===== config.mk =====
export PLATFORM = ihp-sg13g2
export DESIGN_NAME = dds_wave_gen_flat
export DESIGN_NICKNAME = d
export VERILOG_FILES = /design/src/rtl/dds_wave_gen_if.sv /design/src/rtl/dds_wave_gen.sv /design/src/flat_wrapper.sv
export SDC_FILE = /design/constraint.sdc
export NUM_CORES = 1
export LEC_CHECK = 0
export BUFFER_PORTS_ARGS = -buffer_cell sg13g2_buf_2
export CAP_MARGIN = 10
export CORE_ASPECT_RATIO = 1.4
export CORE_MARGIN = 24
export CORE_UTILIZATION = 49
export CTS_BUF_LIST = sg13g2_buf_16
export CTS_CLUSTER_DIAMETER = 200
export CTS_CLUSTER_SIZE = 6
export DETAILED_ROUTE_END_ITERATION = 10
export PLACE_DENSITY = 0.75
export SETUP_SLACK_MARGIN = 0.2
export SLEW_MARGIN = 20
export SYNTH_ARGS = -nofsm -noshare
export SYNTH_HDL_FRONTEND = slang
export SYNTH_SLANG_ARGS = --single-unit
export TNS_END_PERCENT = 1

===== constraint.sdc =====
create_clock -name clk -period 3.1 [get_ports clk]
set_input_delay 0.31 -clock clk [delete_from_list [all_inputs] [get_ports clk]]
set_output_delay 0.31 -clock clk [all_outputs]
set_load 0.02 [all_outputs]

===== src/rtl/dds_wave_gen_if.sv =====
// Control and sample bundle for the DDS waveform generator.
// The master side (register bank / testbench) drives the tuning word, duty and
// shape select. The slave side (dds_wave_gen) returns the DAC sample, its valid
// strobe and the phase-wrap pulse.
interface dds_wave_gen_if #(
    parameter int DATA_W = 10
);
    logic              run;
    logic              phase_clr;
    logic [31:0]       inc_phi;
    logic [3:0]        occupation;
    logic [3:0]        waveform;
    logic [DATA_W-1:0] dac_data;
    logic              dac_valid;
    logic              wrap;

    modport master (
        output run, phase_clr, inc_phi, occupation, waveform,
        input  dac_data, dac_valid, wrap
    );

    modport slave (
        input  run, phase_clr, inc_phi, occupation, waveform,
        output dac_data, dac_valid, wrap
    );
endinterface


===== src/rtl/dds_wave_gen.sv =====
// Phase-accumulator DDS waveform generator.
// A 32-bit accumulator advances by the tuning word on every run cycle. The
// registered output stage turns the phase held before each edge into an
// offset-binary sample (DC, square, ramp up/down, triangle).
// Optional build macro PARAM_SHADOW_EN: the tuning word, duty and shape are
// captured in shadow registers that update only at a phase wrap, on phase_clr,
// or right after reset release, so parameter changes are period-aligned.
module dds_wave_gen #(
    parameter int DATA_W = 10
) (
    input  logic           clk,
    input  logic           reset,
    dds_wave_gen_if.slave  bus
);

    localparam logic [DATA_W-1:0] MID_C = {1'b1, {(DATA_W-1){1'b0}}};
    localparam logic [DATA_W-1:0] MAX_C = {DATA_W{1'b1}};
    localparam logic [DATA_W-1:0] ZERO_C = {DATA_W{1'b0}};

    logic [31:0]       phase_q,    phase_d;
    logic              wrap_q,     wrap_d;
    logic [DATA_W-1:0] dac_data_q, dac_data_d;
    logic              dac_valid_q, dac_valid_d;

    logic [31:0]       inc_act;
    logic [3:0]        occ_act;
    logic [3:0]        wave_act;
    logic [32:0]       sum_s;
    logic [DATA_W-1:0] sample_s;

`ifdef PARAM_SHADOW_EN
    logic [31:0] inc_sh_q,  inc_sh_d;
    logic [3:0]  occ_sh_q,  occ_sh_d;
    logic [3:0]  wave_sh_q, wave_sh_d;
    logic        rel_q,     rel_d;
    logic        load_s;

    // Effective parameters: live inputs on the first cycle out of reset, shadows otherwise.
    always_comb begin
        if (rel_q) begin
            inc_act  = bus.inc_phi;
            occ_act  = bus.occupation;
            wave_act = bus.waveform;
        end else begin
            inc_act  = inc_sh_q;
            occ_act  = occ_sh_q;
            wave_act = wave_sh_q;
        end
    end

    // Shadow load on wrap carry, phase clear, or the cycle right after reset release.
    always_comb begin
        load_s    = rel_q | bus.phase_clr | (bus.run & sum_s[32]);
        rel_d     = 1'b0;
        inc_sh_d  = inc_sh_q;
        occ_sh_d  = occ_sh_q;
        wave_sh_d = wave_sh_q;
        if (load_s) begin
            inc_sh_d  = bus.inc_phi;
            occ_sh_d  = bus.occupation;
            wave_sh_d = bus.waveform;
        end else begin
            inc_sh_d  = inc_sh_q;
            occ_sh_d  = occ_sh_q;
            wave_sh_d = wave_sh_q;
        end
    end

    // Shadow registers; reset clears them and arms the release-load flag.
    always_ff @(posedge clk) begin
        if (reset) begin
            inc_sh_q  <= 32'd0;
            occ_sh_q  <= 4'd0;
            wave_sh_q <= 4'd0;
            rel_q     <= 1'b1;
        end else begin
            inc_sh_q  <= inc_sh_d;
            occ_sh_q  <= occ_sh_d;
            wave_sh_q <= wave_sh_d;
            rel_q     <= rel_d;
        end
    end
`else
    // Parameters pass straight through; a change is seen on the next edge.
    always_comb begin
        inc_act  = bus.inc_phi;
        occ_act  = bus.occupation;
        wave_act = bus.waveform;
    end
`endif

    // Accumulator sum with carry out of bit 31 kept as the wrap indication.
    always_comb begin
        sum_s = {1'b0, phase_q} + {1'b0, inc_act};
    end

    // Shape decode from the phase held before the edge (one-cycle latency).
    always_comb begin
        sample_s = MID_C;
        case (wave_act)
            4'd0: sample_s = MID_C;
            4'd1: begin
                if (phase_q[31:28] < occ_act) begin
                    sample_s = MAX_C;
                end else begin
                    sample_s = ZERO_C;
                end
            end
            4'd2: sample_s = phase_q[31 -: DATA_W];
            4'd3: sample_s = ~phase_q[31 -: DATA_W];
            4'd4: begin
                if (phase_q[31]) begin
                    sample_s = ~phase_q[30 -: DATA_W];
                end else begin
                    sample_s = phase_q[30 -: DATA_W];
                end
            end
            default: sample_s = MID_C;
        endcase
    end

    // Next-state: clear beats accumulate; a frozen accumulator never wraps.
    always_comb begin
        phase_d     = phase_q;
        wrap_d      = 1'b0;
        dac_valid_d = bus.run & ~bus.phase_clr;
        dac_data_d  = dac_data_q;
        if (bus.phase_clr) begin
            phase_d = 32'd0;
            wrap_d  = 1'b0;
        end else if (bus.run) begin
            phase_d = sum_s[31:0];
            wrap_d  = sum_s[32];
        end else begin
            phase_d = phase_q;
            wrap_d  = 1'b0;
        end
        if (dac_valid_d) begin
            dac_data_d = sample_s;
        end else begin
            dac_data_d = dac_data_q;
        end
    end

    // State and output registers with synchronous reset.
    always_ff @(posedge clk) begin
        if (reset) begin
            phase_q     <= 32'd0;
            wrap_q      <= 1'b0;
            dac_data_q  <= ZERO_C;
            dac_valid_q <= 1'b0;
        end else begin
            phase_q     <= phase_d;
            wrap_q      <= wrap_d;
            dac_data_q  <= dac_data_d;
            dac_valid_q <= dac_valid_d;
        end
    end

    assign bus.dac_data  = dac_data_q;
    assign bus.dac_valid = dac_valid_q;
    assign bus.wrap      = wrap_q;

endmodule


===== src/flat_wrapper.sv =====
// flat-port wrapper written by rule: the top's interface ports become plain ports
module dds_wave_gen_flat 
#(
    parameter int DATA_W = 10
)
  (clk, reset, bus_run, bus_phase_clr, bus_inc_phi, bus_occupation, bus_waveform, bus_dac_data, bus_dac_valid, bus_wrap);
  dds_wave_gen_if #(.DATA_W(DATA_W)) bus_i ();
  input  logic clk;
  input  logic reset;
  input wire logic [$bits(bus_i.run)-1:0] bus_run;
  input wire logic [$bits(bus_i.phase_clr)-1:0] bus_phase_clr;
  input wire logic [$bits(bus_i.inc_phi)-1:0] bus_inc_phi;
  input wire logic [$bits(bus_i.occupation)-1:0] bus_occupation;
  input wire logic [$bits(bus_i.waveform)-1:0] bus_waveform;
  output wire logic [$bits(bus_i.dac_data)-1:0] bus_dac_data;
  output wire logic [$bits(bus_i.dac_valid)-1:0] bus_dac_valid;
  output wire logic [$bits(bus_i.wrap)-1:0] bus_wrap;
  assign bus_i.run = bus_run;
  assign bus_i.phase_clr = bus_phase_clr;
  assign bus_i.inc_phi = bus_inc_phi;
  assign bus_i.occupation = bus_occupation;
  assign bus_i.waveform = bus_waveform;
  assign bus_dac_data = bus_i.dac_data;
  assign bus_dac_valid = bus_i.dac_valid;
  assign bus_wrap = bus_i.wrap;
  dds_wave_gen #(.DATA_W(DATA_W)) u_core (.clk(clk), .reset(reset), .bus(bus_i));
endmodule

==> results of run 1 <==
-- state kept, by name, indices dropped and copies added (netlist names) --
register,cells
u_core.phase_q,32
u_core.bus.dac_data,10
u_core.bus.dac_valid,1
u_core.bus.wrap,1
-- placed cells by master (no fill, tap or decap), types with 2 or more instances in the layout --
cell      count
nand2_1      39
dfrbpq_1     44
buf_2        55
nor4_1        8
or2_2         2
a221oi_1     31
tiehi        44
nor2_1       92
and2_1       10
a21oi_1      35
a22oi_1      10
nand2b_1      7
o21ai_1      35
nand4_1       7
nand3_1      21
buf_1        23
or3_1        10
nor3_1       19
xnor2_1      29
nor2b_1       4
buf_16        9
or2_1        14
a21o_1        7
xor2_1       32
or4_1         3
inv_1        44
and3_1        6
nand3b_1      4
-- per-stage QoR --
| stage | setup slack (ps) | instances | total power (W) | hold slack (ps) | util |
|---|---|---|---|---|---|
| 2_1_floorplan | 646 | 594 | 0.000980 | 318 | - |
| 3_3_place_gp | 444 | 635 | 0.00103 | 288 | 0.541 |
| 3_5_place_dp | 378 | 635 | 0.00104 | 296 | 0.541 |
| 4_1_cts | 512 | 648 | 0.00165 | 292 | 0.571 |
| 5_1_grt | 264 | 648 | 0.00171 | 297 | 0.571 |
| 6_report | 519 | 648 | 0.00164 | 303 | 0.571 |
-- power by group --
part	internal [W]	switching (W)	total (W)
Clock	0.000425	0.000182	0.000607
Sequential	0.000802	0.0000178	0.000819
Combinational	0.0000904	0.000124	0.000214
Total	0.00132	0.000323	0.00164
-- per-layer routing --
layer / vias up / wire length (um) / part of all wire
Metal5: - / 0 / 0
Metal4: 0 / 567 / 0.041
Metal3: 94 / 5540 / 0.41
Metal2: 1642 / 7560 / 0.55
Metal1: 2062 / - / -
-- final cells by class --
cell class	instances	area (sq um)
Sequential cell	44	2160
Timing Repair Buffer	78	666
Tie cell	44	319
Inverter	40	218
Fill cell	832	6110
Clock buffer	9	408
Clock inverter	4	21.8
Multi-Input combinational cell	429	4340
-- final timing paths --
| path | from | to | slack [ps] | depth (start not counted) |
|---|---|---|---|---|
| setup / recovery | u_core.phase_q[10] | u_core.phase_q[31] | 520 | 13 |
| hold / removal | u_core.bus.dac_data[6] | u_core.bus.dac_data[6] | 300 | 2 |
| setup reg to reg | u_core.phase_q[10] | u_core.phase_q[31] | 520 | 13 |
| hold reg to reg | u_core.bus.dac_data[6] | u_core.bus.dac_data[6] | 300 | 2 |
-- worst register-to-register path, delay by kind of cell, from the launching register on --
| family | cells | stage delay (ps) |
|---|---|---|
| flip-flops | 1 | 230 |
| multiplexers | 1 | 150 |
| AND/OR/NAND/NOR | 7 | 1060 |
| AO/OA/AOI/OAI | 5 | 1040 |
-- kinds of logic after synthesis --
kind of cell | synth area share
AND/OR/NAND/NOR | 0.300
other | 0.00102
AO/OA/AOI/OAI | 0.182
buffers and inverters | 0.0865
multiplexers | 0.00255
XOR/XNOR | 0.124
flip-flops | 0.303
==> results.yml, run 1 <==
sta:
  min_period_ps: 2580
  rsz0062_at_grt: "no"
  fanout_violations: 0
  relSlewSlack: 0.872
  setup-tns-final_ps: 0
  tightest_slew_ps: 320
  slew_viol_final: 0
  setup_violations: 0
  hold_violations: 0
  finClkSkew_ps: 3.28
  fin_crit_sh: 0.833
  fmax_mhz: 387
routing:
  viasPerCell: 5.86
  drt_iter0_drc: 252
  drt_first_pass_iters: 4
  wl_per_cell_um: 21.1
  postRouteAntennaNets: 0
  num_vias: 3798
  route.detailed.drc: 0
  wl_mm: 13.7
outcome:
  outcome: "finished clean"
cts:
  postCtsHoldBufs: 0
  cts.clk_slew.worst_paths_ps: 20
  cts-root-buf: "buf_16"
  postCtsSetupRepairBufs: 0
  clock_sinks: 44
  clk-insertion-delay-late_ps: 160
  clockBufferDepth: 2
  cts-htree-levels: 3
  cts_tree: "built"
  numCtsBuffers: 9
  cts_resized: 0
global_route:
  use_metal2: 0.175
  grt-ovfl-total: 0
  busiest_layer: "Metal2"
  antenna_found_initial: 0
  grt_pass1_vias: 3647
  grt_util_metal4: 0.00255
  metal3_usage: 0.0946
  grt_pass1_wl_mm: 21.7
  track_usage: 0.0659
  grt_max_degree: 9
floorplan:
  dieHeight_um: 191
  coreArea_sq_um: 14200
  dieArea_sq_um: 28600
  initial_utilization: 0.500
  num_io_pins: 56
  tapCellCount: 0
  num_rows: 37
  die_w_um: 150
yosys:
  ys_warn_count: 1
  avgSynthCellArea_sq_um: 12.9
  yosys.cell_types.count: 34
  yosysMostFrequentCell: "nor2_1"
  syn_inst: 551
  synth_seq_cells: 44
  synth_top_cell_area_share: 0.303
  synth.largest_area_cell: "dfrbpq_1"
  yosys-top-cells-area: "dfrbpq_1 (30%), nor2_1 (9.4%), xor2_1 (6.5%), a221oi_1 (6.3%), xnor2_1 (5.9%)"
  yosys_most_used_dff: "dfrbpq_1"
  syn_area_sq_um: 7110
  ys_seq_area_frac: 0.303
  synthTopCellsByCount: "nor2_1 (92), dfrbpq_1 (44), inv_1 (40), nand2_1 (39)"
worst_setup_path:
  cp_max_fo: 6
  crit_type: "reg2reg"
  startpoint_type: "flip-flop"
  cpMaxStageDelayCell: "a221oi_1"
  slowest_delay_ps: 270
  cp.required_ps: 3150
  worstPathCellList: "or2_2 -> nand4_1 -> or4_1 -> a221oi_1 -> a221oi_1 -> a221oi_1 -> nor2_2 -> a221oi_1 -> nand4_1 -> nand4_1 -> a21o_2 -> nand3_1 -> mux2_1"
  path_buf_inv: 0
  cp-end-kind: "flip-flop"
  crit_family: "simple AND/OR/NAND/NOR gates"
  crit_top_cell: "a221oi_1"
  cp_data_arrival_time_ps: 2630
min_path:
  min_path_type: "reg2reg"
final_layout:
  nNetsFinal: 690
  syn2layout_area_growth_pct: 14.2
  antennaDiodeCount: 0
  final_area_sq_um: 8120
  drive_gt1_frac: 0.106
placed_design:
  gp_congestion: 0.495
  post_dp_cell_area_sq_um: 7690
  numPortBuffers: 55
  dp_hpwl_mm: 11.1
run:
  cap_violations: 0
power:
  power_density_nw_per_um2: 202
  ir_drop_uv: 1960
  p_leak_nw: 416
(Power assumes the default switching activity.)
==> run 2, diff against run 1 <==
Settings changed: PLACE_DENSITY 0.75 to 0.78.
Clock period 3.1 ns to 2.12 ns, I/O delays scaled along.
==> results.yml, run 2 (synthesis gave the netlist of run 1 again) <==
outcome:
  outcome: "complete, but fails checks"
  violations: "negative setup slack"
sta:
  setup-tns-final_ps: -505
  setup_ws_ps: -158
  finClkSkew_ps: 3.72
  fanout_violations: 0
  relSlewSlack: 0.905
  tightest_slew_ps: 239
  fmax_mhz: 439
  fin_crit_sh: 1.07
  setup_violations: 6
  min_period_ps: 2280
  hold_violations: 0
  whs_ps: 211
  slew_viol_final: 0
  rsz0062_at_grt: "yes"
worst_setup_path:
  cpMaxStageDelayCell: "dfrbpq_2"
  crit_top_cell: "a221oi_1"
  timing.rr.start: "u_core.phase_q[6]"
  worstPathCellList: "or2_1 -> a221oi_1 -> or4_1 -> a221oi_1 -> a221oi_1 -> buf_1 -> a221oi_1 -> nor2_2 -> a221oi_1 -> buf_2 -> nand4_1 -> nand4_1 -> nand3_1 -> nand3_1 -> mux2_1"
  cp.required_ps: 2170
  slowest_delay_ps: 210
  path_depth: 15
  crit_start: "u_core.phase_q[6]"
  crit_type: "reg2reg"
  cp_max_fo: 5
  path_buf_inv: 2
  startpoint_type: "flip-flop"
  cp_data_arrival_time_ps: 2320
  cp-end-kind: "flip-flop"
  crit_family: "simple AND/OR/NAND/NOR gates"
  ff2ff_path_depth: 15
min_path:
  min_path_type: "in2reg"
  hold_path_depth: 2
  hold_start: "reset"
global_route:
  track_usage: 0.0731
  grt_max_degree: 9
  grt_pass1_vias: 4077
  antenna_found_initial: 0
  grt-ovfl-total: 0
  grt_pass1_wl_mm: 24.5
final_layout:
  layout_commonest_cell: "buf_1"
  largest_reg_flops: 32
  regMostFlops: "u_core.phase_q"
  nNetsFinal: 787
  fillers: 771
  drive_gt1_frac: 0.133
  syn2layout_area_growth_pct: 26.0
  antennaDiodeCount: 0
  layout_common_cells: "buf_1 (113), nor2_1 (90), buf_2 (62), inv_1 (44), tiehi (44)"
power:
  p_total_w: 0.00245
  ir_drop_uv: 3750
  p_leak_nw: 374
  power_density_nw_per_um2: 274
routing:
  wl_mm: 15.1
  route.detailed.drc: 0
  postRouteAntennaNets: 0
  drt_first_pass_iters: 5
  drt_iter0_drc: 356
  num_vias: 4273
  wl_per_cell_um: 20.2
  viasPerCell: 5.74
cts:
  cts_tree: "built"
  cts-htree-levels: 3
  clock_sinks: 44
  numCtsBuffers: 9
  clockBufferDepth: 2
  clk-insertion-delay-late_ps: 160
  cts.clk_slew.worst_paths_ps: 20
  cts-root-buf: "buf_16"
placed_design:
  dp_hpwl_mm: 12.2
  place_worst_setup_slack_ps: -210
  gp_congestion: 0.531
  numPortBuffers: 55
floorplan:
  tapCellCount: 0
  num_rows: 37
  dieArea_sq_um: 28600
  initial_utilization: 0.500
  die_w_um: 150
  dieHeight_um: 191
  coreArea_sq_um: 14200
  num_io_pins: 56
run:
  cap_violations: 0
## run 2: path summary, 6_finish.rpt
check | to | slack, ps
setup / recovery | u_core.phase_q[31] | -160
hold / removal | u_core.bus.dac_data[8] | 210
setup reg to reg | u_core.phase_q[31] | -160
hold reg to reg | u_core.bus.dac_data[8] | 300
## run 2: repair_timing
item | 4_1_cts | 5_1_grt
hold buffers | 0 | 0
pin swaps | 27 | 13
setup endpoints to repair | 15 | 21
resized for setup | 12 | 12
setup buffers | 3 | 0
## run 2: power breakdown
| group | total, W | switching, W | internal (W) |
|---|---|---|---|
| combinational | 0.000365 | 0.000206 | 0.000160 |
| sequential | 0.00120 | 0.0000221 | 0.00117 |
| clock | 0.000892 | 0.000270 | 0.000622 |
## run 2: area by class of cell
type | instances | area [sq um] | area share
tie cells | 44 | 319 | 0.0356
multi-input cells | 429 | 4450 | 0.496
clock inverters | 4 | 21.8 | 0.00243
repair buffers | 175 | 1380 | 0.154
inverters | 40 | 218 | 0.0243
clock buffers | 9 | 408 | 0.0456
flip-flops and latches | 44 | 2160 | 0.242
## run 2: layer usage
metal,vias to the layer above,global-route usage,wire length [um]
Metal2,1867,0.202,8650
Metal5,-,0,0
Metal3,139,0.0998,5730
Metal1,2267,-,-
Metal4,0,0.00159,677
## run 2: worst reg2reg max path, stage delays in order, from the launching register on
cell      delay [ps]
dfrbpq_2         210
or2_1             90
a221oi_1          80
or4_1            210
a221oi_1         210
a221oi_1         150
buf_1            110
a221oi_1         150
nor2_2            70
a221oi_1         140
buf_2            140
nand4_1          150
nand4_1           90
nand3_1          120
nand3_1           80
mux2_1           160
## run 2: through the flow
step	instance area (sq um)	std cells	util
2_1_floorplan	7430	594	-
3_3_place_gp	8390	729	0.589
3_5_place_dp	8390	729	0.589
4_1_cts	8900	745	0.625
5_1_grt	8960	745	0.630
6_report	8960	745	0.630
==> run 3, diff against run 2 <==
Settings changed: CORE_UTILIZATION 49 to 27, PLACE_DENSITY 0.78 to 0.5.
==> results.yml, run 3 (synthesis gave the netlist of run 1 again) <==
routing:
  postRouteAntennaNets: 0
  num_vias: 4158
  drt_iter0_drc: 245
  viasPerCell: 5.47
  metal3_length_mm: 6.58
  wl_mm: 16.2
  wl_per_cell_um: 21.3
  route.detailed.drc: 0
  route.metal4.wl_um: 357
  drt_first_pass_iters: 4
  wl_metal2_mm: 9.27
sta:
  setup_violations: 7
  min_period_ps: 2260
  fanout_violations: 0
  hold_violations: 0
  fmax_mhz: 443
  tightest_slew_ps: 254
  slew_viol_final: 0
  finClkSkew_ps: 2.68
  rsz0062_at_grt: "yes"
  setup_ws_ps: -136
  whs_ps: 214
  fin_crit_sh: 1.06
  relSlewSlack: 0.899
cts:
  cts_tree: "built"
  postCtsHoldBufs: 0
  cts-root-buf: "buf_16"
  cts.clk_slew.worst_paths_ps: 20
  numCtsBuffers: 9
  clockBufferDepth: 2
  clk-insertion-delay-late_ps: 160
  clock_sinks: 44
  cts-htree-levels: 3
worst_setup_path:
  cp-end-kind: "flip-flop"
  cp.required_ps: 2170
  cp_data_arrival_time_ps: 2310
  timing.rr.start: "u_core.phase_q[10]"
  cp_max_fo: 5
  crit_type: "reg2reg"
  r2r_setup_slack_ps: -140
  crit_start: "u_core.phase_q[10]"
  startpoint_type: "flip-flop"
global_route:
  grt_max_degree: 9
  track_usage: 0.0490
  grt-ovfl-total: 0
  antenna_found_initial: 0
  grt_pass1_vias: 4056
  grt_pass1_wl_mm: 25.1
floorplan:
  initial_utilization: 0.275
  dieHeight_um: 240
  tapCellCount: 0
  num_io_pins: 56
  num_rows: 50
  die_w_um: 185
  dieArea_sq_um: 44500
  coreArea_sq_um: 25900
placed_design:
  numPortBuffers: 55
  dp_hpwl_mm: 13.2
  place_inst: 741
  place_worst_setup_slack_ps: -229
  gp_congestion: 0.544
power:
  ir_drop_uv: 2180
  p_leak_nw: 1080
  power_density_nw_per_um2: 273
min_path:
  hold_start: "reset"
  min_path_type: "in2reg"
final_layout:
  regMostFlops: "u_core.phase_q"
  antennaDiodeCount: 0
  final_cells: 760
  layout_commonest_cell: "buf_1"
  nNetsFinal: 802
  layout_common_cells: "buf_1 (124), nor2_1 (92), buf_2 (65), inv_1 (44), tiehi (44)"
  largest_reg_flops: 32
  syn2layout_area_growth_pct: 27.4
  drive_gt1_frac: 0.128
outcome:
  violations: "negative setup slack"
  outcome: "complete, but fails checks"
run:
  cap_violations: 0
==> run 3: worst max-delay path, cell delays in order, from the launching register on <==
cell	delay (ps)
dfrbpq_2	210
or2_2	100
nand4_1	120
or4_1	180
a221oi_1	240
a221oi_1	140
buf_2	110
a221oi_1	130
nor2_2	70
a221oi_1	140
buf_2	130
a21oi_2	80
o21ai_1	130
a21o_2	140
nand3_1	80
mux2_1	150
==> run 3: metrics by stage <==
stage / util / setup TNS (ps) / power (W) / area (sq um)
3_3_place_gp: 0.328 / -1120 / 0.00155 / 8480
6_report: 0.350 / -620 / 0.00247 / 9060
4_1_cts: 0.348 / -642 / 0.00250 / 9000
5_1_grt: 0.350 / -2750 / 0.00258 / 9060
2_1_floorplan: - / -269 / 0.00143 / 7430
3_5_place_dp: 0.328 / -1560 / 0.00156 / 8480
==> run 3: metal layers <==
| metal | global-route usage | share of wire | up-vias |
|---|---|---|---|
| Metal1 | - | - | 2299 |
| Metal2 | 0.128 | 0.57 | 1778 |
| Metal3 | 0.0731 | 0.41 | 81 |
| Metal4 | 0.000200 | 0.022 | 0 |
| Metal5 | 0 | 0 | - |
==> run 3: final cells by class <==
class	instances	area (sq um)
Inverter	40	218
Clock inverter	4	21.8
Timing Repair Buffer	190	1510
Tie cell	44	319
Clock buffer	9	408
Multi-Input combinational cell	429	4420
Sequential cell	44	2160
Fill cell	1740	16800
==> run 3: where the power goes <==
part | switching [W] | internal (W)
Clock | 0.000285 | 0.000622
Sequential | 0.0000199 | 0.00117
Combinational | 0.000207 | 0.000162
Total | 0.000512 | 0.00196
==> run 3: worst paths after layout <==
| path | cells after the start | endpoint |
|---|---|---|
| worst max-delay path | 15 | u_core.phase_q[31] |
| worst min-delay path | 2 | u_core.bus.dac_data[7] |
| worst max register to register | 15 | u_core.phase_q[31] |
| worst min register to register | 2 | u_core.bus.dac_data[2] |
==> run 3: what timing repair did <==
action,CTS,global route
setup buffers,5,1
endpoints found under the setup margin,16,21
resized for setup,13,9
pin swaps,20,10
cloned,0,0
